This run uses the IHP SG13G2 PDK with a modified .lib file. The gates' delay, capacitance and power values were changed, so the results differ from those of the original IHP SG13G2. The other PDK files (.lef, .gds, wire RC) are unchanged.

### config.mk
export PLATFORM = ihp-sg13g2
export DESIGN_NAME = nn_mac_avs
export DESIGN_NICKNAME = d
export VERILOG_FILES = /design/src/rtl/nn_mac_avs.sv
export SDC_FILE = /design/constraint.sdc
export NUM_CORES = 1
export LEC_CHECK = 0
export BUFFER_PORTS_ARGS = -buffer_cell sg13g2_buf_4
export CELL_PAD_IN_SITES_DETAIL_PLACEMENT = 0
export CELL_PAD_IN_SITES_GLOBAL_PLACEMENT = 1
export CORE_ASPECT_RATIO = 0.6
export CORE_MARGIN = 22
export CORE_UTILIZATION = 45
export CTS_CLUSTER_SIZE = 6
export DETAILED_ROUTE_END_ITERATION = 12
export GPL_TIMING_DRIVEN = 0
export LIB_FILES = /design/modified/sg13g2_stdcell_typ_1p20V_25C.lib
export PLACE_DENSITY_LB_ADDON = 0.1
export SYNTH_ARGS = -nofsm -noshare
export SYNTH_HDL_FRONTEND = slang
export SYNTH_SLANG_ARGS = --single-unit
### constraint.sdc
create_clock -name clk_clk -period 6.8 [get_ports clk_clk]
set_clock_uncertainty 0.1 [all_clocks]
set_input_delay 1.36 -clock clk_clk [delete_from_list [all_inputs] [get_ports clk_clk]]
set_output_delay 1.36 -clock clk_clk [all_outputs]
set_load 0.05 [all_outputs]
### src/rtl/nn_mac_avs.sv
// nn_mac_avs: Avalon-MM slave wrapping a pipelined signed 16x16 MAC with an 8-word register map.
// Latency: an INPUT write reaches ACC/COUNT MUL_STAGES cycles after it is accepted; read data arrives 1 cycle after acceptance.
// Backpressure: waitrequest stalls ACC/COUNT reads, CLEAR writes and WEIGHT writes while products are in flight.
// Optional build macro NN_MAC_PERF_EN: address 7 returns a saturating stall-cycle counter instead of the ID word.
module nn_mac_avs #(
   parameter int MUL_STAGES = 2,
   parameter int TARGET_W   = 16
) (
   input  logic          clk_clk,
   input  logic          reset_reset_n,
   input  logic [2:0]    avs_address,
   input  logic          avs_read,
   input  logic          avs_write,
   input  logic [31:0]   avs_writedata,
   input  logic [3:0]    avs_byteenable,
   output logic [31:0]   avs_readdata,
   output logic          avs_readdatavalid,
   output logic          avs_waitrequest,
   output logic          irq
);

   localparam logic [2:0] A_CTRL   = 3'd0;
   localparam logic [2:0] A_STATUS = 3'd1;
   localparam logic [2:0] A_WEIGHT = 3'd2;
   localparam logic [2:0] A_INPUT  = 3'd3;
   localparam logic [2:0] A_ACC    = 3'd4;
   localparam logic [2:0] A_COUNT  = 3'd5;
   localparam logic [2:0] A_TARGET = 3'd6;
   localparam logic [2:0] A_ID     = 3'd7;
   localparam logic [31:0] ID_WORD = 32'h4E4E_0001;

   logic                irq_en;
   logic                relu;
   logic                done;
   logic                ovf;
   logic [15:0]         weight;
   logic [15:0]         inp;
   logic [31:0]         acc;
   logic [TARGET_W-1:0] count;
   logic [TARGET_W-1:0] target;

   // product pipeline: vld[i]/prod[i] hold the product launched i+1 edges ago
   logic [MUL_STAGES-1:0] vld;
   logic [31:0]           prod [MUL_STAGES];

   logic                busy;
   logic                stall_req;
   logic                wr_acc;
   logic                rd_acc;
   logic                launch;
   logic                clear_acc;
   logic                w1c;
   logic                complete;
   logic [31:0]         tail;
   logic signed [31:0]  mul;
   logic [32:0]         sum;
   logic [31:0]         acc_nxt;
   logic                sat;
   logic [TARGET_W-1:0] count_inc;
   logic                hit;
   logic [31:0]         rd_mux;
   logic                unused_ok;

`ifdef NN_MAC_PERF_EN
   logic [31:0]         stall_cnt;
`endif

   assign busy = |vld;

   // classify the pending request: only accesses that touch in-flight state are stalled
   always_comb begin
      stall_req = 1'b0;
      if (avs_write) begin
         stall_req = (avs_address == A_CTRL && avs_byteenable[0] && avs_writedata[0]) ||
                     (avs_address == A_WEIGHT);
      end else if (avs_read) begin
         stall_req = (avs_address == A_ACC) || (avs_address == A_COUNT);
      end
   end

   assign avs_waitrequest = reset_reset_n & busy & stall_req;
   assign wr_acc    = avs_write & ~avs_waitrequest;
   assign rd_acc    = avs_read & ~avs_write & ~avs_waitrequest;
   assign launch    = wr_acc && avs_address == A_INPUT && avs_byteenable[1:0] == 2'b11;
   assign clear_acc = wr_acc && avs_address == A_CTRL && avs_byteenable[0] && avs_writedata[0];
   assign w1c       = wr_acc && avs_address == A_STATUS && avs_byteenable[0];

   // WEIGHT is used as stored before this edge, so a product always sees the weight of its launch cycle
   assign mul = 32'($signed(weight)) * 32'($signed(avs_writedata[15:0]));

   assign complete  = vld[MUL_STAGES-1];
   assign tail      = prod[MUL_STAGES-1];
   assign count_inc = count + TARGET_W'(1);
   assign hit       = complete && (target != '0) && (count_inc == target);

   // saturating 32-bit accumulate of the product leaving the pipeline
   always_comb begin
      sum     = {acc[31], acc} + {tail[31], tail};
      acc_nxt = sum[31:0];
      sat     = 1'b0;
      if (sum[32] != sum[31]) begin
         sat     = 1'b1;
         acc_nxt = sum[32] ? 32'h8000_0000 : 32'h7FFF_FFFF;
      end
   end

   // register read multiplexer; RELU only masks the value returned, never the stored sum
   always_comb begin
      rd_mux = '0;
      case (avs_address)
         A_CTRL:   rd_mux[2:1] = {relu, irq_en};
         A_STATUS: rd_mux[2:0] = {ovf, done, busy};
         A_WEIGHT: rd_mux[15:0] = weight;
         A_INPUT:  rd_mux[15:0] = inp;
         A_ACC:    rd_mux = (relu && acc[31]) ? 32'h0 : acc;
         A_COUNT:  rd_mux[TARGET_W-1:0] = count;
         A_TARGET: rd_mux[TARGET_W-1:0] = target;
         A_ID: begin
`ifdef NN_MAC_PERF_EN
            rd_mux = stall_cnt;
`else
            rd_mux = ID_WORD;
`endif
         end
         default:  rd_mux = '0;
      endcase
   end

   assign unused_ok = &{1'b0, avs_writedata[31:16], avs_byteenable[3:2]};

   // read response strobe and registered interrupt
   always_ff @(posedge clk_clk) begin
      if (!reset_reset_n) begin
         avs_readdatavalid <= 1'b0;
         avs_readdata      <= '0;
         irq               <= 1'b0;
      end else begin
         avs_readdatavalid <= rd_acc;
         avs_readdata      <= rd_acc ? rd_mux : 32'h0;
         irq               <= done & irq_en;
      end
   end

   // multiplier pipeline shift
   always_ff @(posedge clk_clk) begin
      if (!reset_reset_n) begin
         vld <= '0;
         for (int i = 0; i < MUL_STAGES; i++) prod[i] <= '0;
      end else begin
         vld[0]  <= launch;
         prod[0] <= mul;
         for (int i = MUL_STAGES - 1; i > 0; i--) begin
            vld[i]  <= vld[i-1];
            prod[i] <= prod[i-1];
         end
      end
   end

   // byte-lane writes to the programmable registers
   always_ff @(posedge clk_clk) begin
      if (!reset_reset_n) begin
         irq_en <= 1'b0;
         relu   <= 1'b0;
         weight <= '0;
         inp    <= '0;
         target <= '0;
      end else if (wr_acc) begin
         case (avs_address)
            A_CTRL: if (avs_byteenable[0]) {relu, irq_en} <= avs_writedata[2:1];
            A_WEIGHT: begin
               if (avs_byteenable[0]) weight[7:0]  <= avs_writedata[7:0];
               if (avs_byteenable[1]) weight[15:8] <= avs_writedata[15:8];
            end
            A_INPUT: begin
               if (avs_byteenable[0]) inp[7:0]  <= avs_writedata[7:0];
               if (avs_byteenable[1]) inp[15:8] <= avs_writedata[15:8];
            end
            A_TARGET: begin
               for (int i = 0; i < TARGET_W; i++)
                  if (avs_byteenable[i/8]) target[i] <= avs_writedata[i];
            end
            default: ;
         endcase
      end
   end

   // accumulator, completion counter and sticky status; a set beats a coincident W1C
   always_ff @(posedge clk_clk) begin
      if (!reset_reset_n) begin
         acc   <= '0;
         count <= '0;
         done  <= 1'b0;
         ovf   <= 1'b0;
      end else if (clear_acc) begin
         acc   <= '0;
         count <= '0;
         done  <= 1'b0;
         ovf   <= 1'b0;
      end else begin
         if (complete) begin
            acc   <= acc_nxt;
            count <= count_inc;
         end
         if (hit)                           done <= 1'b1;
         else if (w1c && avs_writedata[1])  done <= 1'b0;
         if (complete && sat)               ovf <= 1'b1;
         else if (w1c && avs_writedata[2])  ovf <= 1'b0;
      end
   end

`ifdef NN_MAC_PERF_EN
   // count cycles a request is held off, sticking at all-ones
   always_ff @(posedge clk_clk) begin
      if (!reset_reset_n || clear_acc) begin
         stall_cnt <= '0;
      end else if ((avs_read | avs_write) && avs_waitrequest && stall_cnt != '1) begin
         stall_cnt <= stall_cnt + 32'd1;
      end
   end
`endif

endmodule

### ihp-sg13g2_excerpts/config.mk
# From ihp-sg13g2/config.mk (excerpt)
# The design's config.mk overrides what is set with ?=.
export DONT_USE_CELLS += \
sg13g2_lgcp_1 \
sg13g2_sighold \
sg13g2_slgcp_1 \
sg13g2_dfrbp_2
export MIN_ROUTING_LAYER    ?= Metal2
export MAX_ROUTING_LAYER    ?= Metal5
### ihp-sg13g2_excerpts/tech.lef
# From ihp-sg13g2/lef/sg13g2_tech.lef (excerpt)
LAYER Metal1
  TYPE ROUTING ;
  DIRECTION HORIZONTAL ;
  PITCH 0.42 ;
  WIDTH 0.16 ;
END Metal1
LAYER Metal2
  TYPE ROUTING ;
  DIRECTION VERTICAL ;
  PITCH 0.48 ;
  WIDTH 0.20 ;
END Metal2
LAYER Metal3
  TYPE ROUTING ;
  DIRECTION HORIZONTAL ;
  PITCH 0.42 ;
  WIDTH 0.20 ;
END Metal3
LAYER Metal4
  TYPE ROUTING ;
  DIRECTION VERTICAL ;
  PITCH 0.48 ;
  WIDTH 0.20 ;
END Metal4
LAYER Metal5
  TYPE ROUTING ;
  DIRECTION HORIZONTAL ;
  PITCH 0.42 ;
  WIDTH 0.20 ;
END Metal5
# From ihp-sg13g2/lef/sg13g2_stdcell.lef (excerpt)
SITE CoreSite
  CLASS CORE ;
  SIZE 0.48 BY 3.78 ;
END CoreSite
### ihp-sg13g2_excerpts/setRC.tcl
# From ihp-sg13g2/setRC.tcl (excerpt)
# kohm/um and pF/um, for estimates until the routed wires are extracted.
set_layer_rc -layer Metal2 -resistance 2.53519E-03 -capacitance 1.69121E-04
set_layer_rc -layer Metal3 -resistance 1.54329E-03 -capacitance 1.82832E-04
set_layer_rc -layer Metal4 -resistance 6.31424E-04 -capacitance 1.66454E-04
set_layer_rc -layer Metal5 -resistance 6.84051E-04 -capacitance 8.57431E-05
set_wire_rc -signal -resistance 2.07259E-03 -capacitance 1.73072E-04
set_wire_rc -clock -resistance 2.48603E-03 -capacitance 1.44812E-04
### ihp-sg13g2_excerpts/modified/cells.lib
/* Modified .lib (not the original IHP SG13G2 values) */
/* An excerpt, not the whole library; the values are the modified ones that the flow read. Cells:
   for some kinds of gate, the type with the most total area after synthesis (run 1). Some cells of
   the worst setup path after synthesis (run 1) are included. Delay tables are given for some arcs
   of that path, cut to the rows and columns near its slews and loads. Where several tables fit an
   arc's edges, the slowest sets its delay; tables that set no delay on this path are left out.
   Further tables are examples, with their first few index points only. Other cells, attributes and
   tables are omitted. */
/* /design/modified/sg13g2_stdcell_typ_1p20V_25C.lib (modified) */
library (sg13g2_stdcell_typ_1p20V_25C) {
  delay_model : table_lookup;
  capacitive_load_unit (1,pf);
  leakage_power_unit : "1pW";
  time_unit : "1ns";
  voltage_unit : "1V";
  input_threshold_pct_fall : 50;
  input_threshold_pct_rise : 50;
  nom_voltage : 1.2;
  output_threshold_pct_fall : 50;
  output_threshold_pct_rise : 50;
  slew_lower_threshold_pct_fall : 20;
  slew_lower_threshold_pct_rise : 20;
  slew_upper_threshold_pct_fall : 80;
  slew_upper_threshold_pct_rise : 80;
  power_lut_template (POWER_7x7ds1) {
    variable_1 : input_transition_time;
    variable_2 : total_output_net_capacitance;
  }
  lu_table_template (TIMING_DELAY_7x7ds1) {
    variable_1 : input_net_transition;
    variable_2 : total_output_net_capacitance;
  }
  power_lut_template (passive_POWER_7x1ds1) {
    variable_1 : input_transition_time;
  }
  cell (sg13g2_a21oi_1) {
    area : 9.072;
    cell_leakage_power : 106.464;
    pin (Y) {
      direction : "output";
      function : "!((A1*A2)+B1)";
      max_capacitance : 0.3;
    }
    pin (A1) {
      direction : "input";
      capacitance : 0.0037674;
      rise_capacitance : 0.0037324;
      fall_capacitance : 0.0038024;
    }
    pin (A2) {
      direction : "input";
      capacitance : 0.00381186;
      rise_capacitance : 0.00386977;
      fall_capacitance : 0.00375395;
    }
    pin (B1) {
      direction : "input";
      capacitance : 0.00359786;
      rise_capacitance : 0.003686;
      fall_capacitance : 0.00350974;
    }
  }
  cell (sg13g2_a21oi_2) {
    area : 14.5152;
    pin (Y) {
      direction : "output";
      function : "!((A1*A2)+B1)";
      max_capacitance : 0.6;
      timing () {
        related_pin : "A2";
        timing_sense : negative_unate;
        timing_type : combinational;
        cell_fall (TIMING_DELAY_7x7ds1) {
          index_1 ("0.0186, 0.0966, 0.174");
          index_2 ("0.001, 0.0468");
          values ( \
            "0.0553861, 0.187578", \
            "0.0934327, 0.238424", \
            "0.117826, 0.282309" \
          );
        }
      }
    }
    pin (A1) {
      direction : "input";
      capacitance : 0.0072663;
      rise_capacitance : 0.00719764;
      fall_capacitance : 0.00733495;
    }
    pin (A2) {
      direction : "input";
      capacitance : 0.00760035;
      rise_capacitance : 0.0077142;
      fall_capacitance : 0.0074865;
    }
    pin (B1) {
      direction : "input";
      capacitance : 0.00705014;
      rise_capacitance : 0.00722706;
      fall_capacitance : 0.0068732;
    }
  }
  cell (sg13g2_and2_1) {
    area : 9.072;
    cell_leakage_power : 93.5748;
    pin (X) {
      direction : "output";
      function : "(A*B)";
      max_capacitance : 0.3;
      timing () {
        related_pin : "A";
        timing_sense : positive_unate;
        timing_type : combinational;
        cell_rise (TIMING_DELAY_7x7ds1) {
          index_1 ("0.0186, 0.0966");
          index_2 ("0.001, 0.0234, 0.039");
          values ( \
            "0.0689494, 0.140485, 0.185936", \
            "0.102427, 0.174975, 0.220347" \
          );
        }
      }
    }
    pin (A) {
      direction : "input";
      capacitance : 0.00279682;
      rise_capacitance : 0.00279881;
      fall_capacitance : 0.00279481;
    }
    pin (B) {
      direction : "input";
      capacitance : 0.00278973;
      rise_capacitance : 0.00284845;
      fall_capacitance : 0.00273101;
    }
  }
  cell (sg13g2_buf_1) {
    area : 7.2576;
    cell_leakage_power : 92.6663;
    pin (X) {
      direction : "output";
      function : "A";
      max_capacitance : 0.3;
    }
    pin (A) {
      direction : "input";
      capacitance : 0.00285187;
      rise_capacitance : 0.00288884;
      fall_capacitance : 0.0028149;
    }
  }
  cell (sg13g2_buf_8) {
    area : 23.5872;
    pin (X) {
      direction : "output";
      function : "A";
      max_capacitance : 2.4;
      timing () {
        related_pin : "A";
        timing_sense : positive_unate;
        timing_type : combinational;
        cell_fall (TIMING_DELAY_7x7ds1) {
          index_1 ("0.0186, 0.0966");
          index_2 ("0.001, 0.1872");
          values ( \
            "0.115995, 0.236595", \
            "0.184364, 0.30719" \
          );
        }
      }
    }
    pin (A) {
      direction : "input";
      capacitance : 0.0107929;
      rise_capacitance : 0.0109732;
      fall_capacitance : 0.0106126;
    }
  }
  cell (sg13g2_dfrbpq_1) {
    area : 48.9888;
    cell_leakage_power : 505.411;
    pin (Q) {
      direction : "output";
      function : "IQ";
      max_capacitance : 0.3;
      timing () {
        related_pin : "CLK";
        timing_sense : non_unate;
        timing_type : rising_edge;
        cell_rise (TIMING_DELAY_7x7ds1) {
          index_1 ("0.0186, 0.0966, 0.174");
          index_2 ("0.001, 0.0234");
          values ( \
            "0.262604, 0.372214", \
            "0.325723, 0.436299", \
            "0.368847, 0.47922" \
          );
        }
      }
    }
    pin (CLK) {
      direction : "input";
      capacitance : 0.00276968;
      rise_capacitance : 0.00296935;
      fall_capacitance : 0.00253673;
      internal_power () {
        rise_power (passive_POWER_7x1ds1) {
          index_1 ("0.0186, 0.0966, 0.174");
          values ( \
            "0.0208785, 0.0201483, 0.0201982" \
          );
        }
      }
    }
    pin (D) {
      direction : "input";
      capacitance : 0.00141962;
      rise_capacitance : 0.00140953;
      fall_capacitance : 0.00142972;
    }
    pin (RESET_B) {
      direction : "input";
      capacitance : 0.00508666;
      rise_capacitance : 0.00509659;
      fall_capacitance : 0.00507838;
    }
    ff (IQ,IQN) {
      clear : "RESET_B'";
      clocked_on : "CLK";
      next_state : "D";
    }
  }
  cell (sg13g2_inv_1) {
    area : 5.4432;
    cell_leakage_power : 32.1316;
    pin (Y) {
      direction : "output";
      function : "!(A)";
      max_capacitance : 0.3;
      timing () {
        related_pin : "A";
        timing_sense : negative_unate;
        timing_type : combinational;
        cell_rise (TIMING_DELAY_7x7ds1) {
          index_1 ("0.0186, 0.0966, 0.174");
          index_2 ("0.001, 0.0234, 0.039");
          values ( \
            "0.0287906, 0.118856, 0.179392", \
            "0.0557668, 0.178331, 0.241279", \
            "0.069243, 0.225442, 0.295732" \
          );
        }
      }
    }
    pin (A) {
      direction : "input";
      capacitance : 0.00298215;
      rise_capacitance : 0.00303597;
      fall_capacitance : 0.00292834;
    }
  }
  cell (sg13g2_mux2_1) {
    area : 18.144;
    cell_leakage_power : 128.096;
    pin (X) {
      direction : "output";
      function : "(!S*A0)+(S*A1)";
      max_capacitance : 0.3;
      timing () {
        related_pin : "A0";
        timing_sense : positive_unate;
        timing_type : combinational;
        cell_rise (TIMING_DELAY_7x7ds1) {
          index_1 ("0.0186, 0.0966, 0.174");
          index_2 ("0.001, 0.0234");
          values ( \
            "0.080873, 0.153164", \
            "0.117227, 0.189858", \
            "0.141965, 0.215511" \
          );
        }
      }
    }
    pin (A0) {
      direction : "input";
      capacitance : 0.00316983;
      rise_capacitance : 0.00321823;
      fall_capacitance : 0.00312141;
    }
    pin (A1) {
      direction : "input";
      capacitance : 0.00328846;
      rise_capacitance : 0.00333667;
      fall_capacitance : 0.00324024;
    }
    pin (S) {
      direction : "input";
      capacitance : 0.00575735;
      rise_capacitance : 0.00581011;
      fall_capacitance : 0.00570459;
    }
  }
  cell (sg13g2_nand2_1) {
    area : 7.2576;
    cell_leakage_power : 77.1833;
    pin (Y) {
      direction : "output";
      function : "!(A*B)";
      max_capacitance : 0.3;
      timing () {
        related_pin : "A";
        timing_sense : negative_unate;
        timing_type : combinational;
        cell_rise (TIMING_DELAY_7x7ds1) {
          index_1 ("0.0186, 0.0966");
          index_2 ("0.001, 0.0234");
          values ( \
            "0.0347585, 0.132896", \
            "0.0668696, 0.198155" \
          );
        }
      }
      internal_power () {
        related_pin : "B";
        rise_power (POWER_7x7ds1) {
          index_1 ("0.0186, 0.0966, 0.174");
          index_2 ("0.001, 0.0234");
          values ( \
            "0.0033184, 0.00356939", \
            "0.00305888, 0.00333781", \
            "0.00325679, 0.0032329" \
          );
        }
      }
    }
    pin (A) {
      direction : "input";
      capacitance : 0.00282821;
      rise_capacitance : 0.00286909;
      fall_capacitance : 0.00278734;
    }
    pin (B) {
      direction : "input";
      capacitance : 0.00291856;
      rise_capacitance : 0.00303411;
      fall_capacitance : 0.002803;
    }
  }
  cell (sg13g2_nor2_1) {
    area : 7.2576;
    cell_leakage_power : 48.0956;
    pin (Y) {
      direction : "output";
      function : "!(A+B)";
      max_capacitance : 0.3;
    }
    pin (A) {
      direction : "input";
      capacitance : 0.00343597;
      rise_capacitance : 0.00340376;
      fall_capacitance : 0.00346817;
    }
    pin (B) {
      direction : "input";
      capacitance : 0.00329854;
      rise_capacitance : 0.00338183;
      fall_capacitance : 0.00321523;
    }
  }
  cell (sg13g2_nor2_2) {
    area : 10.8864;
    pin (Y) {
      direction : "output";
      function : "!(A+B)";
      max_capacitance : 0.3;
      timing () {
        related_pin : "B";
        timing_sense : negative_unate;
        timing_type : combinational;
        cell_rise (TIMING_DELAY_7x7ds1) {
          index_1 ("0.0186, 0.0966");
          index_2 ("0.001, 0.0234, 0.039");
          values ( \
            "0.0363413, 0.116201, 0.169621", \
            "0.0603543, 0.155893, 0.210512" \
          );
        }
      }
    }
    pin (A) {
      direction : "input";
      capacitance : 0.00655775;
      rise_capacitance : 0.00650609;
      fall_capacitance : 0.00660942;
    }
    pin (B) {
      direction : "input";
      capacitance : 0.00633288;
      rise_capacitance : 0.00649877;
      fall_capacitance : 0.00616699;
    }
  }
  cell (sg13g2_o21ai_1) {
    area : 9.072;
    cell_leakage_power : 120.308;
    pin (Y) {
      direction : "output";
      function : "!((A1+A2)*B1)";
      max_capacitance : 0.3;
      timing () {
        related_pin : "A2";
        timing_sense : negative_unate;
        timing_type : combinational;
        cell_rise (TIMING_DELAY_7x7ds1) {
          index_1 ("0.0186, 0.0966, 0.174");
          index_2 ("0.001, 0.0234, 0.039");
          values ( \
            "0.057899, 0.2142, 0.320499", \
            "0.0870184, 0.249472, 0.356119", \
            "0.107457, 0.283927, 0.391007" \
          );
        }
      }
    }
    pin (A1) {
      direction : "input";
      capacitance : 0.00286582;
      rise_capacitance : 0.00294455;
      fall_capacitance : 0.00278708;
    }
    pin (A2) {
      direction : "input";
      capacitance : 0.00283951;
      rise_capacitance : 0.00299841;
      fall_capacitance : 0.00268061;
    }
    pin (B1) {
      direction : "input";
      capacitance : 0.00272819;
      rise_capacitance : 0.00280468;
      fall_capacitance : 0.00265169;
    }
  }
  cell (sg13g2_or2_1) {
    area : 9.072;
    cell_leakage_power : 63.1923;
    pin (X) {
      direction : "output";
      function : "(A+B)";
      max_capacitance : 0.3;
      timing () {
        related_pin : "A";
        timing_sense : positive_unate;
        timing_type : combinational;
        cell_rise (TIMING_DELAY_7x7ds1) {
          index_1 ("0.0186, 0.0966");
          index_2 ("0.001, 0.0234, 0.039");
          values ( \
            "0.060876, 0.132128, 0.179036", \
            "0.101013, 0.17283, 0.219795" \
          );
        }
      }
    }
    pin (A) {
      direction : "input";
      capacitance : 0.0021725;
      rise_capacitance : 0.00216418;
      fall_capacitance : 0.00218081;
    }
    pin (B) {
      direction : "input";
      capacitance : 0.00202147;
      rise_capacitance : 0.00206708;
      fall_capacitance : 0.00197584;
    }
  }
  cell (sg13g2_tiehi) {
    area : 7.2576;
    cell_leakage_power : 51.6788;
    pin (L_HI) {
      direction : "output";
      function : "1";
    }
  }
  cell (sg13g2_xnor2_1) {
    area : 14.5152;
    cell_leakage_power : 194.767;
    pin (Y) {
      direction : "output";
      function : "!(A^B)";
      max_capacitance : 0.3;
      internal_power () {
        related_pin : "B";
        rise_power (POWER_7x7ds1) {
          index_1 ("0.0186, 0.0966");
          index_2 ("0.001, 0.0234, 0.039");
          values ( \
            "0.0151934, 0.0151303, 0.0147856", \
            "0.0145494, 0.0148505, 0.0147773" \
          );
        }
      }
    }
    pin (A) {
      direction : "input";
      capacitance : 0.00528448;
      rise_capacitance : 0.00531568;
      fall_capacitance : 0.00525328;
    }
    pin (B) {
      direction : "input";
      capacitance : 0.00478301;
      rise_capacitance : 0.00480303;
      fall_capacitance : 0.00476299;
    }
  }
  cell (sg13g2_xor2_1) {
    area : 14.5152;
    pin (X) {
      direction : "output";
      function : "(A^B)";
      max_capacitance : 0.3;
      timing () {
        related_pin : "A";
        timing_sense : positive_unate;
        timing_type : combinational;
        when : "!B";
        cell_rise (TIMING_DELAY_7x7ds1) {
          index_1 ("0.0186, 0.0966, 0.174, 0.3294, 0.6408");
          index_2 ("0.001, 0.0234");
          values ( \
            "0.0883575, 0.252937", \
            "0.133703, 0.29745", \
            "0.164343, 0.327312", \
            "0.209511, 0.371584", \
            "0.274065, 0.438245" \
          );
        }
      }
    }
    pin (A) {
      direction : "input";
      capacitance : 0.00540055;
      rise_capacitance : 0.00546483;
      fall_capacitance : 0.00533627;
    }
    pin (B) {
      direction : "input";
      capacitance : 0.00482747;
      rise_capacitance : 0.00490376;
      fall_capacitance : 0.00475118;
    }
  }
}
The following results are with the modified .lib, not the original.
# --- Word-level counts from Yosys, hierarchy flattened ---
# Memories as Yosys holds them, arrays and structs flattened.
# Index checks and enable logic that the tools add are counted.
classes:
  n_reduce_logical: 31
  add_sub_neg: 2
  eq_ne: 10
  n_mux: 18
  mul: 1
  n_bitwise: 11
ops:
  columns: ["operator", "n"]
  rows:
  - ["2-to-1 mux 32 bit", 5]
  - ["one-hot mux 13 bit (5 select lines)", 1]
  - ["adder 32 x 32 -> 33 bit", 1]
  - ["multiplier 16 x 16 -> 32 bit", 1]
  - ["one-hot mux 16 bit (2 select lines)", 1]
  - ["AND reduction 3 bit", 7]
  - ["adder 16 x 1 -> 16 bit, second input constant", 1]
  - ["equality test 16 bit", 1]
  - ["one-hot mux 2 bit (8 select lines)", 1]
  - ["nonzero test 16 bit", 1]
  - ["logical AND 1 bit", 15]
  - ["equality test 3 bit, second input constant", 4]
  - ["2-to-1 mux 1 bit", 9]
  - ["one-hot mux 1 bit (7 select lines)", 1]
  - ["bitwise AND 1 bit", 6]
  - ["equality test 3 x 2 -> 1 bit, second input constant", 2]
  - ["nonzero test 2 bit", 2]
  - ["OR reduction 2 bit", 2]
  - ["equality test 3 x 1 -> 1 bit, second input constant", 1]
  - ["logical NOT 3 bit", 1]
  - ["inverter 1 bit", 3]
  - ["equality test 2 bit, second input constant", 1]
  - ["logical OR 1 bit", 2]
  - ["OR 1 bit", 2]
  - ["other kinds (2)", 2]
totals:
  memories: 1
  word_cells: 90
  ramBits: 64
  in_bits: 43
  out_inout_bits: 35
  reg_bits: 136
memory_table:
  columns: ["name", "words", "word_bits", "rd", "rd_ports_with_merged_regs", "wr", "line", "text"]
  rows:
  - ["prod", 2, 32, 2, 0, 2, "44", "logic [31:0] prod [MUL_STAGES];"]

# --- Logic depth before layout (Yosys ltp) ---
# Gate-level depths: netlist (run 1).
logic_depth:
  depth_word: 13
  mapped_depth: 38
  depth_no_buf: 31

# --- Worst setup path before layout (run 1) ---
# No wires, ideal clock.
synth_timing:
  kind: "input port to flip-flop"
  start: "input avs_writedata[1]"
  end: "memory prod[0][30]"
  arrival_ps: 6799
  setup_time_ps: 214
  slack_ps: -313
  n_path_buf: 5
  stages: 36
  t_required_ps: 6486
  path_cell_list: "buf_8 -> nand2_1 -> xor2_1 -> xnor2_1 -> buf_2 -> xor2_1 -> xnor2_1 -> buf_8 -> xnor2_1 -> xnor2_1 -> xor2_1 -> a21oi_2 -> or2_1 -> a21oi_2 -> a21o_2 -> buf_8 -> a221oi_1 -> nor2_2 -> a21o_1 -> nand4_1 -> a21oi_2 -> a21oi_2 -> o21ai_1 -> buf_8 -> a21oi_1 -> o21ai_1 -> a21oi_2 -> o21ai_1 -> a21o_2 -> a21oi_2 -> o21ai_1 -> a221oi_1 -> nor2_1 -> o21ai_1 -> xnor2_1 -> nor2_2"
synth_rtl:
  columns: ["element", "line", "text"]
  rows:
  - ["from (decl)", "14", "input logic [31:0] avs_writedata,"]
  - ["to (decl)", "44", null]

# --- Use of the excerpt's cells after synthesis (run 1) ---
synth_cells_by_type:
  columns: ["cell", "n", "total_area_um2"]
  rows:
  - ["dfrbpq_1", 200, 9797.8]
  - ["xnor2_1", 445, 6459.3]
  - ["nand2_1", 471, 3418.3]
  - ["o21ai_1", 297, 2694.4]
  - ["xor2_1", 168, 2438.6]
  - ["nor2_1", 315, 2286.1]
  - ["and2_1", 195, 1769.0]
  - ["a21oi_1", 191, 1732.8]
  - ["buf_1", 234, 1698.3]
  - ["mux2_1", 55, 997.9]
  - ["or2_1", 98, 889.1]
  - ["inv_1", 101, 549.8]
  - ["buf_8", 20, 471.7]
  - ["a21oi_2", 10, 145.2]
  - ["nor2_2", 2, 21.8]
  - ["tiehi", 1, 7.3]
  - ["other types (21)", 568, 6224.8]
  - ["total", 3371, 41601.9]

# --- Slew, load and delay along the worst setup path after synthesis (run 1) ---
# No wires, ideal clock.
synth_launch:
  kind: "input port to flip-flop"
  port_arrival_ns: 1.3600
synth_path_arcs:
  columns: ["cell", "arc", "edge_in_out", "in_slew_ns", "fanout", "load_pF", "arc_delay_ns"]
  rows:
  - ["buf_8", "A->X", "fall->fall", 0.0000, 9, 0.0457, 0.1285]
  - ["nand2_1", "A->Y", "fall->rise", 0.0588, 1, 0.0055, 0.0742]
  - ["xor2_1", "A->X", "rise->rise", 0.0665, 1, 0.0048, 0.1440]
  - ["xnor2_1", "B->Y", "rise->rise", 0.0878, 1, 0.0034, 0.1278]
  - ["buf_2", "A->X", "rise->rise", 0.0848, 6, 0.0197, 0.2150]
  - ["xor2_1", "B->X", "rise->rise", 0.0981, 1, 0.0048, 0.1584]
  - ["xnor2_1", "B->Y", "rise->rise", 0.0895, 1, 0.0110, 0.1663]
  - ["buf_8", "A->X", "rise->rise", 0.1598, 8, 0.0260, 0.2280]
  - ["xnor2_1", "A->Y", "rise->rise", 0.0607, 2, 0.0082, 0.1383]
  - ["xnor2_1", "A->Y", "rise->rise", 0.1322, 4, 0.0163, 0.2292]
  - ["xor2_1", "A->X", "rise->rise", 0.2122, 2, 0.0125, 0.2591]
  - ["a21oi_2", "A1->Y", "rise->fall", 0.1783, 3, 0.0084, 0.1399]
  - ["[12 not listed]", null, null, null, null, null, null]
  - ["a21oi_1", "A1->Y", "rise->fall", 0.0520, 1, 0.0027, 0.0809]
  - ["o21ai_1", "A2->Y", "fall->rise", 0.0577, 1, 0.0077, 0.1203]
  - ["a21oi_2", "A2->Y", "rise->fall", 0.1153, 2, 0.0054, 0.1136]
  - ["o21ai_1", "A2->Y", "fall->rise", 0.0763, 3, 0.0110, 0.1515]
  - ["a21o_2", "A2->X", "rise->rise", 0.1470, 2, 0.0101, 0.2127]
  - ["a21oi_2", "A1->Y", "rise->fall", 0.0556, 3, 0.0077, 0.0878]
  - ["o21ai_1", "A1->Y", "fall->rise", 0.0657, 2, 0.0067, 0.1232]
  - ["a221oi_1", "B1->Y", "rise->fall", 0.1082, 3, 0.0090, 0.1620]
  - ["nor2_1", "A->Y", "fall->rise", 0.1438, 1, 0.0030, 0.1013]
  - ["o21ai_1", "A2->Y", "rise->fall", 0.0675, 1, 0.0052, 0.0725]
  - ["xnor2_1", "A->Y", "fall->fall", 0.0688, 1, 0.0062, 0.1432]
  - ["nor2_2", "B->Y", "fall->rise", 0.0762, 1, 0.0014, 0.0558]
synth_path_end:
  arrival_ns: 6.7992
  t_required_ns: 6.4858
  slack_ns: -0.3134

The following results are with the modified .lib, not the original.
==> flow_summary_export.csv, run 1 <==
group,metric,value,unit
logic_synthesis,yosys_warnings,1,
logic_synthesis,synth_cell_types,37,
clock_network,clock_path_buffers,3,
floorplan,core,91900,um^2
floorplan,die_area,122000,um^2
setup_path,start_kind,"primary input",
floorplan,taps,0,
timing,fin_setup_tns,-12.93,ns
logic_synthesis,synth-seq-area-share,23.6,%
timing,relSlewSlack,71.8,%
final_layout,drive_gt1_share,8.21,%
floorplan,rows,62,
timing,drv_slew,0,
setup_path,crit_fanout,8,
power,power.internal,4490,uW
clock_network,postCtsHoldBufs,0,
clock_network,clk_pin_slew,0.05,ns
power,power,5290,uW
floorplan,initial_utilization,45.3,%
timing,max_clock_freq,0.125,GHz
floorplan,die_w,437,um
clock_network,cts_tree,"done",
power,swShare,15.0,%
power,vdd_drop_max,4.01,mV
floorplan,io-pin-count,78,
clock_network,root_buffer,"buf_16",
outcome,status,"finished with violations",
routing,drtIter0Drc,1533,
clock_network,clkLatencyLatePin,0.67,ns
power,p_comb_share,11.5,%
clock_network,clock_sinks,200,
routing,num_vias,24200,
global_routing,grt_usage,12.4,%
setup_path,reg2reg_slack,-1.06,ns
global_routing,grt-ovfl-total,0,
power,clkPwrFrac,30.3,%
final_layout,utilization,55.2,%
floorplan,die-height,280,um
setup_path,crit_slowest_cell,"o21ai_1",
power,seqPwrFrac,58.3,%
placed_design,portBuffers,49,
global_routing,grt_max_degree,17,
clock_network,cts_buffers,49,
power,p_leak,2.55,uW
timing,fin_crit,8.00,ns
routing,vias_per_cell,5.88,
hold_path,hold_depth,1,
routing,drt_pass1_iterations,5,
timing,drv_fanout,1,
timing,period_share,118,%
logic_synthesis,synth.avg_cell_area,12.3,um^2
setup_path,critPathArrivalTime,8.34,ns
setup_path,required,7.14,ns
timing,timing.final.ws_setup,-1.20,ns
routing,drt-wirelength-per-cell,28.2,um
routing,wl_metal3,56600,um
logic_synthesis,netlist_area,41600,um^2
timing,worst_pin_slew,0.706,ns
global_routing,grt_pass1_vias,23800,
routing,wl,116000,um
routing,wl_metal4,5010,um
run,drv_cap,0,
placed_design,dpl.hpwl,92000,um
routing,drc,0,
global_routing,grt_first_pass_wirelength,174000,um
routing,highest-signal-layer,"Metal5",
setup_path,critical_path.max_stage_delay,0.32,ns
outcome,violations,"max-fanout violations, negative setup slack",
timing,hold_viol_final,0,
placed_design,place_ws,-3.47,ns
final_layout,syn_to_final_growth,21.9,%
logic_synthesis,synth-seq-cells,200,
hold_path,hold_class,"reg2reg",
global_routing,antenna_found_initial,0,
final_layout,nets,4153,
routing,drtAntennaViolNets,0,
setup_path,critical_path_class,"in2reg",
routing,wl_metal2,54200,um
timing,rsz0062_at_grt,"true",
power,p_sw,795,uW
logic_synthesis,syn_inst,3371,
power,p_per_area,104,nW/um^2
setup_path,worst_setup_path_end_kind,"flip-flop",
placed_design,place_congestion,0.471,
setup_path,reg2regPathDepth,33,
clock_network,h-tree-depth,5,
timing,setup_viol,17,
## sequential cells by signal (all words and copies together) (netlist names)
| register | count |
|---|---|
| prod | 64 |
| acc | 32 |
| avs_readdata | 32 |
| count | 16 |
| inp | 16 |
| target | 16 |
| weight | 16 |
| vld | 2 |
| avs_readdatavalid | 1 |
| done | 1 |
| irq | 1 |
| irq_en | 1 |
| ovf | 1 |
| relu | 1 |
## Yosys cell counts, drive strengths merged
| library cell | n | area share [%] |
|---|---|---|
| or4 | 1 | 0.035 |
| xor2 | 168 | 5.9 |
| nand3b | 9 | 0.27 |
| buf | 316 | 7.2 |
| nand2 | 475 | 8.3 |
| nor4 | 9 | 0.24 |
| nand2b | 85 | 1.9 |
| inv | 102 | 1.3 |
| a22oi | 60 | 1.6 |
| nand3 | 51 | 1.1 |
| or2 | 98 | 2.1 |
| and2 | 195 | 4.3 |
| o21ai | 297 | 6.5 |
| nor2 | 317 | 5.5 |
| mux2 | 55 | 2.4 |
| or3 | 8 | 0.24 |
| nand4 | 22 | 0.58 |
| tiehi | 1 | 0.017 |
| xnor2 | 445 | 16 |
| nor3 | 47 | 1.1 |
| a221oi | 58 | 2.0 |
| and3 | 15 | 0.46 |
| dfrbpq | 200 | 24 |
| and4 | 2 | 0.070 |
| nor2b | 86 | 1.9 |
| a21o | 48 | 1.5 |
| a21oi | 201 | 4.5 |
## worst paths after layout
kind                          from     endpoint
hold / removal          prod[0][3]  prod[0][35]
hold reg to reg         prod[0][3]  prod[0][35]
setup reg to reg         weight[7]  prod[0][30]
setup / recovery  avs_writedata[4]  prod[0][30]
## cell families (layout without fill, tap and decap cells)
logic type | Yosys count | after routing | share of synthesized area (%)
other cells | 1 | 201 | 0.0174
xor+xnor | 613 | 613 | 21.4
simple gates | 1420 | 1420 | 28.1
flops | 200 | 200 | 23.6
buf+inv | 418 | 964 | 8.54
compound gates | 664 | 664 | 16.1
mux | 55 | 55 | 2.40
## per-layer routing
metal   up-vias  track usage (%)
Metal1    12400                -
Metal2    11000             27.6
Metal3      794             21.8
Metal4       22            0.650
Metal5        -                0
## worst max-delay path, delay by kind of cell
kind,cells,cell delay (ns)
AO/OA/AOI/OAI,15,2.64
XOR/XNOR,8,1.65
buffers and inverters,9,1.78
AND/OR/NAND/NOR,6,0.90
## power by group through the flow
stage / logic [uW] / clock network, uW / registers, uW
2_1_floorplan: 410 / 0 / 3120
6_report: 605 / 1600 / 3080
3_3_place_gp: 509 / 0 / 3120
4_1_cts: 599 / 1600 / 3080
5_1_grt: 654 / 1660 / 3080
3_5_place_dp: 537 / 0 / 3130
## repair_timing
action                     CTS  global route
setup endpoints to repair  116            71
setup buffers              379            54
pin swaps                  111            74
resized for setup          198            58
## through the flow
stage	instances	hold WS [ns]	cell area (um^2)
final	4117	0.301	50700
after detailed placement	3764	0.291	44900
after global routing	4116	0.299	50700
after floorplan	3570	0.287	43100
after global placement	3619	0.290	43800
after CTS	4177	0.243	50900
## layout make-up
cell class                      instances  area, um^2
Fill cell                            5257       41200
Multi-Input combinational cell       2752       28500
Sequential cell                       200        9810
Timing Repair Buffer                  518        5130
Buffer                                287        3020
Clock buffer                           49        2220
Tie cell                              200        1450
Inverter                              102         557
Clock inverter                          8        43.5
Antenna cell                            1        5.44
## layout by cell type (no fill, tap or decap), types with 8 or more instances in the layout
master / Yosys / routed
and2_1: 195 / 193
a21oi_2: 10 / 27
buf_16: 5 / 71
o21ai_1: 297 / 297
a221oi_1: 58 / 58
xor2_1: 168 / 168
nor2b_1: 86 / 84
buf_1: 234 / 599
nand3b_1: 9 / 9
buf_2: 42 / 62
nand2_1: 471 / 446
tiehi: 1 / 200
dfrbpq_1: 200 / 193
a21o_1: 46 / 45
inv_1: 101 / 109
nand3_1: 51 / 51
a21oi_1: 191 / 174
nand2b_1: 85 / 84
nand4_1: 22 / 22
xnor2_1: 445 / 445
or3_1: 8 / 8
and3_1: 15 / 15
buf_4: 15 / 70
buf_8: 20 / 52
nor2_1: 315 / 311
nor3_1: 45 / 44
mux2_1: 55 / 55
or2_1: 98 / 98
nand2_2: 4 / 29
a22oi_1: 60 / 60
Note: power is estimated with default switching activity, not from simulation.
==> run 2: changes to the inputs <==
--- a/config.mk
+++ b/config.mk
@@ -5,6 +5,7 @@
 export SDC_FILE = /design/constraint.sdc
 export NUM_CORES = 1
 export LEC_CHECK = 0
+export ABC_AREA = 1
 export BUFFER_PORTS_ARGS = -buffer_cell sg13g2_buf_4
 export CELL_PAD_IN_SITES_DETAIL_PLACEMENT = 0
 export CELL_PAD_IN_SITES_GLOBAL_PLACEMENT = 1
==> constraint.sdc (replaced) <==
create_clock -name clk_clk -period 6.8 [get_ports clk_clk]
set_clock_uncertainty 0.1 [all_clocks]
set_input_delay 1.02 -clock clk_clk [delete_from_list [all_inputs] [get_ports clk_clk]]
set_output_delay 1.02 -clock clk_clk [all_outputs]
set_load 0.05 [all_outputs]
The following results are with the modified .lib, not the original.
==> run 2 against run 1 <==
The run ends with max-fanout violations unresolved. Sequential share of layout area up 3.8 points. Sequential power up 3%. Core utilization down 2.9 points. Non-clock buffer count down 525. Worst setup slack better by 1.6 ns. Clock power about the same. Flip-flop and latch count unchanged. Global-route usage down 1.4 points. Critical path depth up 2. Combinational power up 41%.
==> flow_summary_export.csv, run 2 <==
group,metric,value,unit
outcome,status,"finished with violations",
outcome,violations,"max-fanout violations",
setup_path,required,7.15,ns
setup_path,worst_path_most_repeated_cell,"nor2b_2",
final_layout,n_antenna_cell,0,
timing,drv_fanout,1,
clock_network,clock_sinks,200,
routing,drt_pass1_iterations,5,
logic_synthesis,synth_comb_area_leader,"simple AND/OR/NAND/NOR gates",
clock_network,clk_pin_slew,0.04,ns
logic_synthesis,netlist_area,36700,um^2
logic_synthesis,yosys.area.top_type,"dfrbpq_1",
timing,fin_crit,6.37,ns
global_routing,grt_max_degree,17,
logic_synthesis,synth-seq-cells,200,
logic_synthesis,synth_cell_types,34,
timing,period_share,93.6,%
timing,relSlewSlack,72.6,%
routing,num_vias,19000,
logic_synthesis,synth_top_area_share,26.7,%
timing,rsz0062_at_grt,"true",
routing,drtIter0Drc,957,
timing,drv_slew,0,
final_layout,final_common_cell,"nand2_1",
global_routing,grt_pass1_vias,19400,
routing,wl,92900,um
logic_synthesis,yosysMostFrequentCell,"nand2_1",
clock_network,clkLatencyLatePin,0.66,ns
placed_design,dpl.hpwl,78500,um
global_routing,grt_first_pass_wirelength,138000,um
setup_path,worst_setup_path_end_kind,"flip-flop",
floorplan,die_area,109000,um^2
floorplan,io-pin-count,78,
clock_network,h-tree-depth,5,
logic_synthesis,synthMuxAreaShare,0,%
power,vdd_drop_max,4.56,mV
power,power,5630,uW
power,p_leak,2.33,uW
final_layout,syn_to_final_growth,15.2,%
global_routing,grt_usage,11.0,%
setup_path,start_kind,"primary input",
final_layout,drive_gt1_share,8.71,%
logic_synthesis,synth.avg_cell_area,12.6,um^2
timing,setup_viol,0,
timing,hold_viol_final,0,
logic_synthesis,syn_inst,2903,
floorplan,rows,58,
logic_synthesis,yosys_warnings,1,
floorplan,core,80800,um^2
clock_network,cts_tree,"done",
floorplan,die-height,265,um
final_layout,final_cell_mix,"427 x nand2_1, 328 x xnor2_1, 302 x o21ai_1, 280 x nor2_1, 269 x xor2_1",
clock_network,clock_path_buffers,3,
setup_path,critical_path_class,"in2reg",
routing,drc,0,
timing,max_clock_freq,0.157,GHz
global_routing,grt-ovfl-total,0,
hold_path,hold_class,"reg2reg",
logic_synthesis,synth_compound_area_share,15.5,%
final_layout,largest_register,"prod",
floorplan,die_w,413,um
setup_path,crit_slowest_cell,"xor2_1",
floorplan,initial_utilization,45.4,%
hold_path,hold_depth,1,
final_layout,largest_reg_flops,64,
logic_synthesis,synth_simple_gate_area_share,25.3,%
clock_network,cts_buffers,49,
global_routing,antenna_found_initial,0,
placed_design,portBuffers,46,
logic_synthesis,synth_xor_area_share,23.6,%
floorplan,taps,0,
placed_design,placed_cells_incl_taps,3246,
placed_design,place_congestion,0.478,
logic_synthesis,ys.flop_type,"dfrbpq_1",
setup_path,crit_fanout,8,
routing,drtAntennaViolNets,0,
final_layout,nets,3354,
routing,drt-wirelength-per-cell,28.0,um
placed_design,dpl-instance-area,39500,um^2
timing,worst_pin_slew,0.686,ns
setup_path,reg2regPathDepth,34,
clock_network,root_buffer,"buf_16",
run,drv_cap,0,
power,p_per_area,133,nW/um^2
setup_path,critical_path.max_stage_delay,0.24,ns
final_layout,utilization,52.3,%
timing,hold-worst-slack,0.306,ns
logic_synthesis,synth-seq-area-share,26.7,%
final_layout,reg_top3,"prod (64), acc (32), avs_readdata (32)",
logic_synthesis,synth_common_cells,"429 x nand2_1, 328 x xnor2_1, 302 x o21ai_1",
routing,vias_per_cell,5.72,
setup_path,critPathArrivalTime,6.71,ns
final_layout,finalNonFillerCells,3317,
final_layout,final_area,42300,um^2
logic_synthesis,yosys-top-cells-area,"dfrbpq_1 27%, xnor2_1 13%, xor2_1 11%",
## run 2: kinds of logic (layout without fill, tap and decap cells)
| logic type | Yosys count | in the layout |
|---|---|---|
| and+or+nand+nor | 1140 | 1140 |
| buffers and inverters | 398 | 613 |
| xor gates and xnor gates | 597 | 597 |
| other | 1 | 200 |
| DFF | 200 | 200 |
| AOI/OAI and AO/OA | 567 | 567 |
## run 2: layout make-up
cell class / count / area, um^2
timing repair buffer: 158 / 1790
clock inverter: 8 / 43.5
multi-input combinational: 2304 / 23700
fill: 4816 / 38500
tie: 200 / 1450
sequential: 200 / 9800
buffer: 122 / 1690
inverter: 276 / 1600
clock buffer: 49 / 2220
## run 2: layer usage
metal   part of all wire, %  vias to the layer above  GRT usage (%)  wire [um]
Metal1                    -                    10000              -          -
Metal2                   46                     8553           23.1      42500
Metal3                   51                      406           20.7      47400
Metal4                  3.0                        8          0.345       2830
Metal5                 0.20                        -         0.0740        189
## run 2: timing repair
| item | CTS | global route |
|---|---|---|
| gates resized for setup | 9 | 87 |
| hold buffers | 0 | 0 |
| endpoints found under the setup margin | 6 | 40 |
| pin swaps | 0 | 18 |
| setup buffers | 0 | 14 |
## run 2: per-stage QoR
step,setup slack (ns),setup TNS [ns]
4_1_cts,0.00608,0
5_1_grt,-0.0362,-0.0362
3_5_place_dp,-1.05,-8.25
2_1_floorplan,1.16,0
3_3_place_gp,0.227,0
6_report,0.434,0
## run 2: critical path: cells and delay by family
kind | cells | cell delay [ns]
buffers and inverters | 6 | 0.91
xor gates and xnor gates | 11 | 2.43
AOI/OAI and AO/OA | 4 | 0.53
and+or+nand+nor | 19 | 1.77
## run 2: worst paths after layout
| check | end | startpoint | slack (ns) |
|---|---|---|---|
| setup / recovery | prod[0][31] | avs_writedata[5] | 0.43 |
| hold / removal | prod[0][55] | prod[0][23] | 0.31 |
| setup reg to reg | prod[0][31] | weight[15] | 0.47 |
| hold reg to reg | prod[0][55] | prod[0][23] | 0.31 |
## run 2: report_power, final
group	switching (uW)	internal (uW)	total, uW
clock	482	1110	1600
sequential	23.0	3150	3180
combinational	391	462	853
total	896	4730	5630
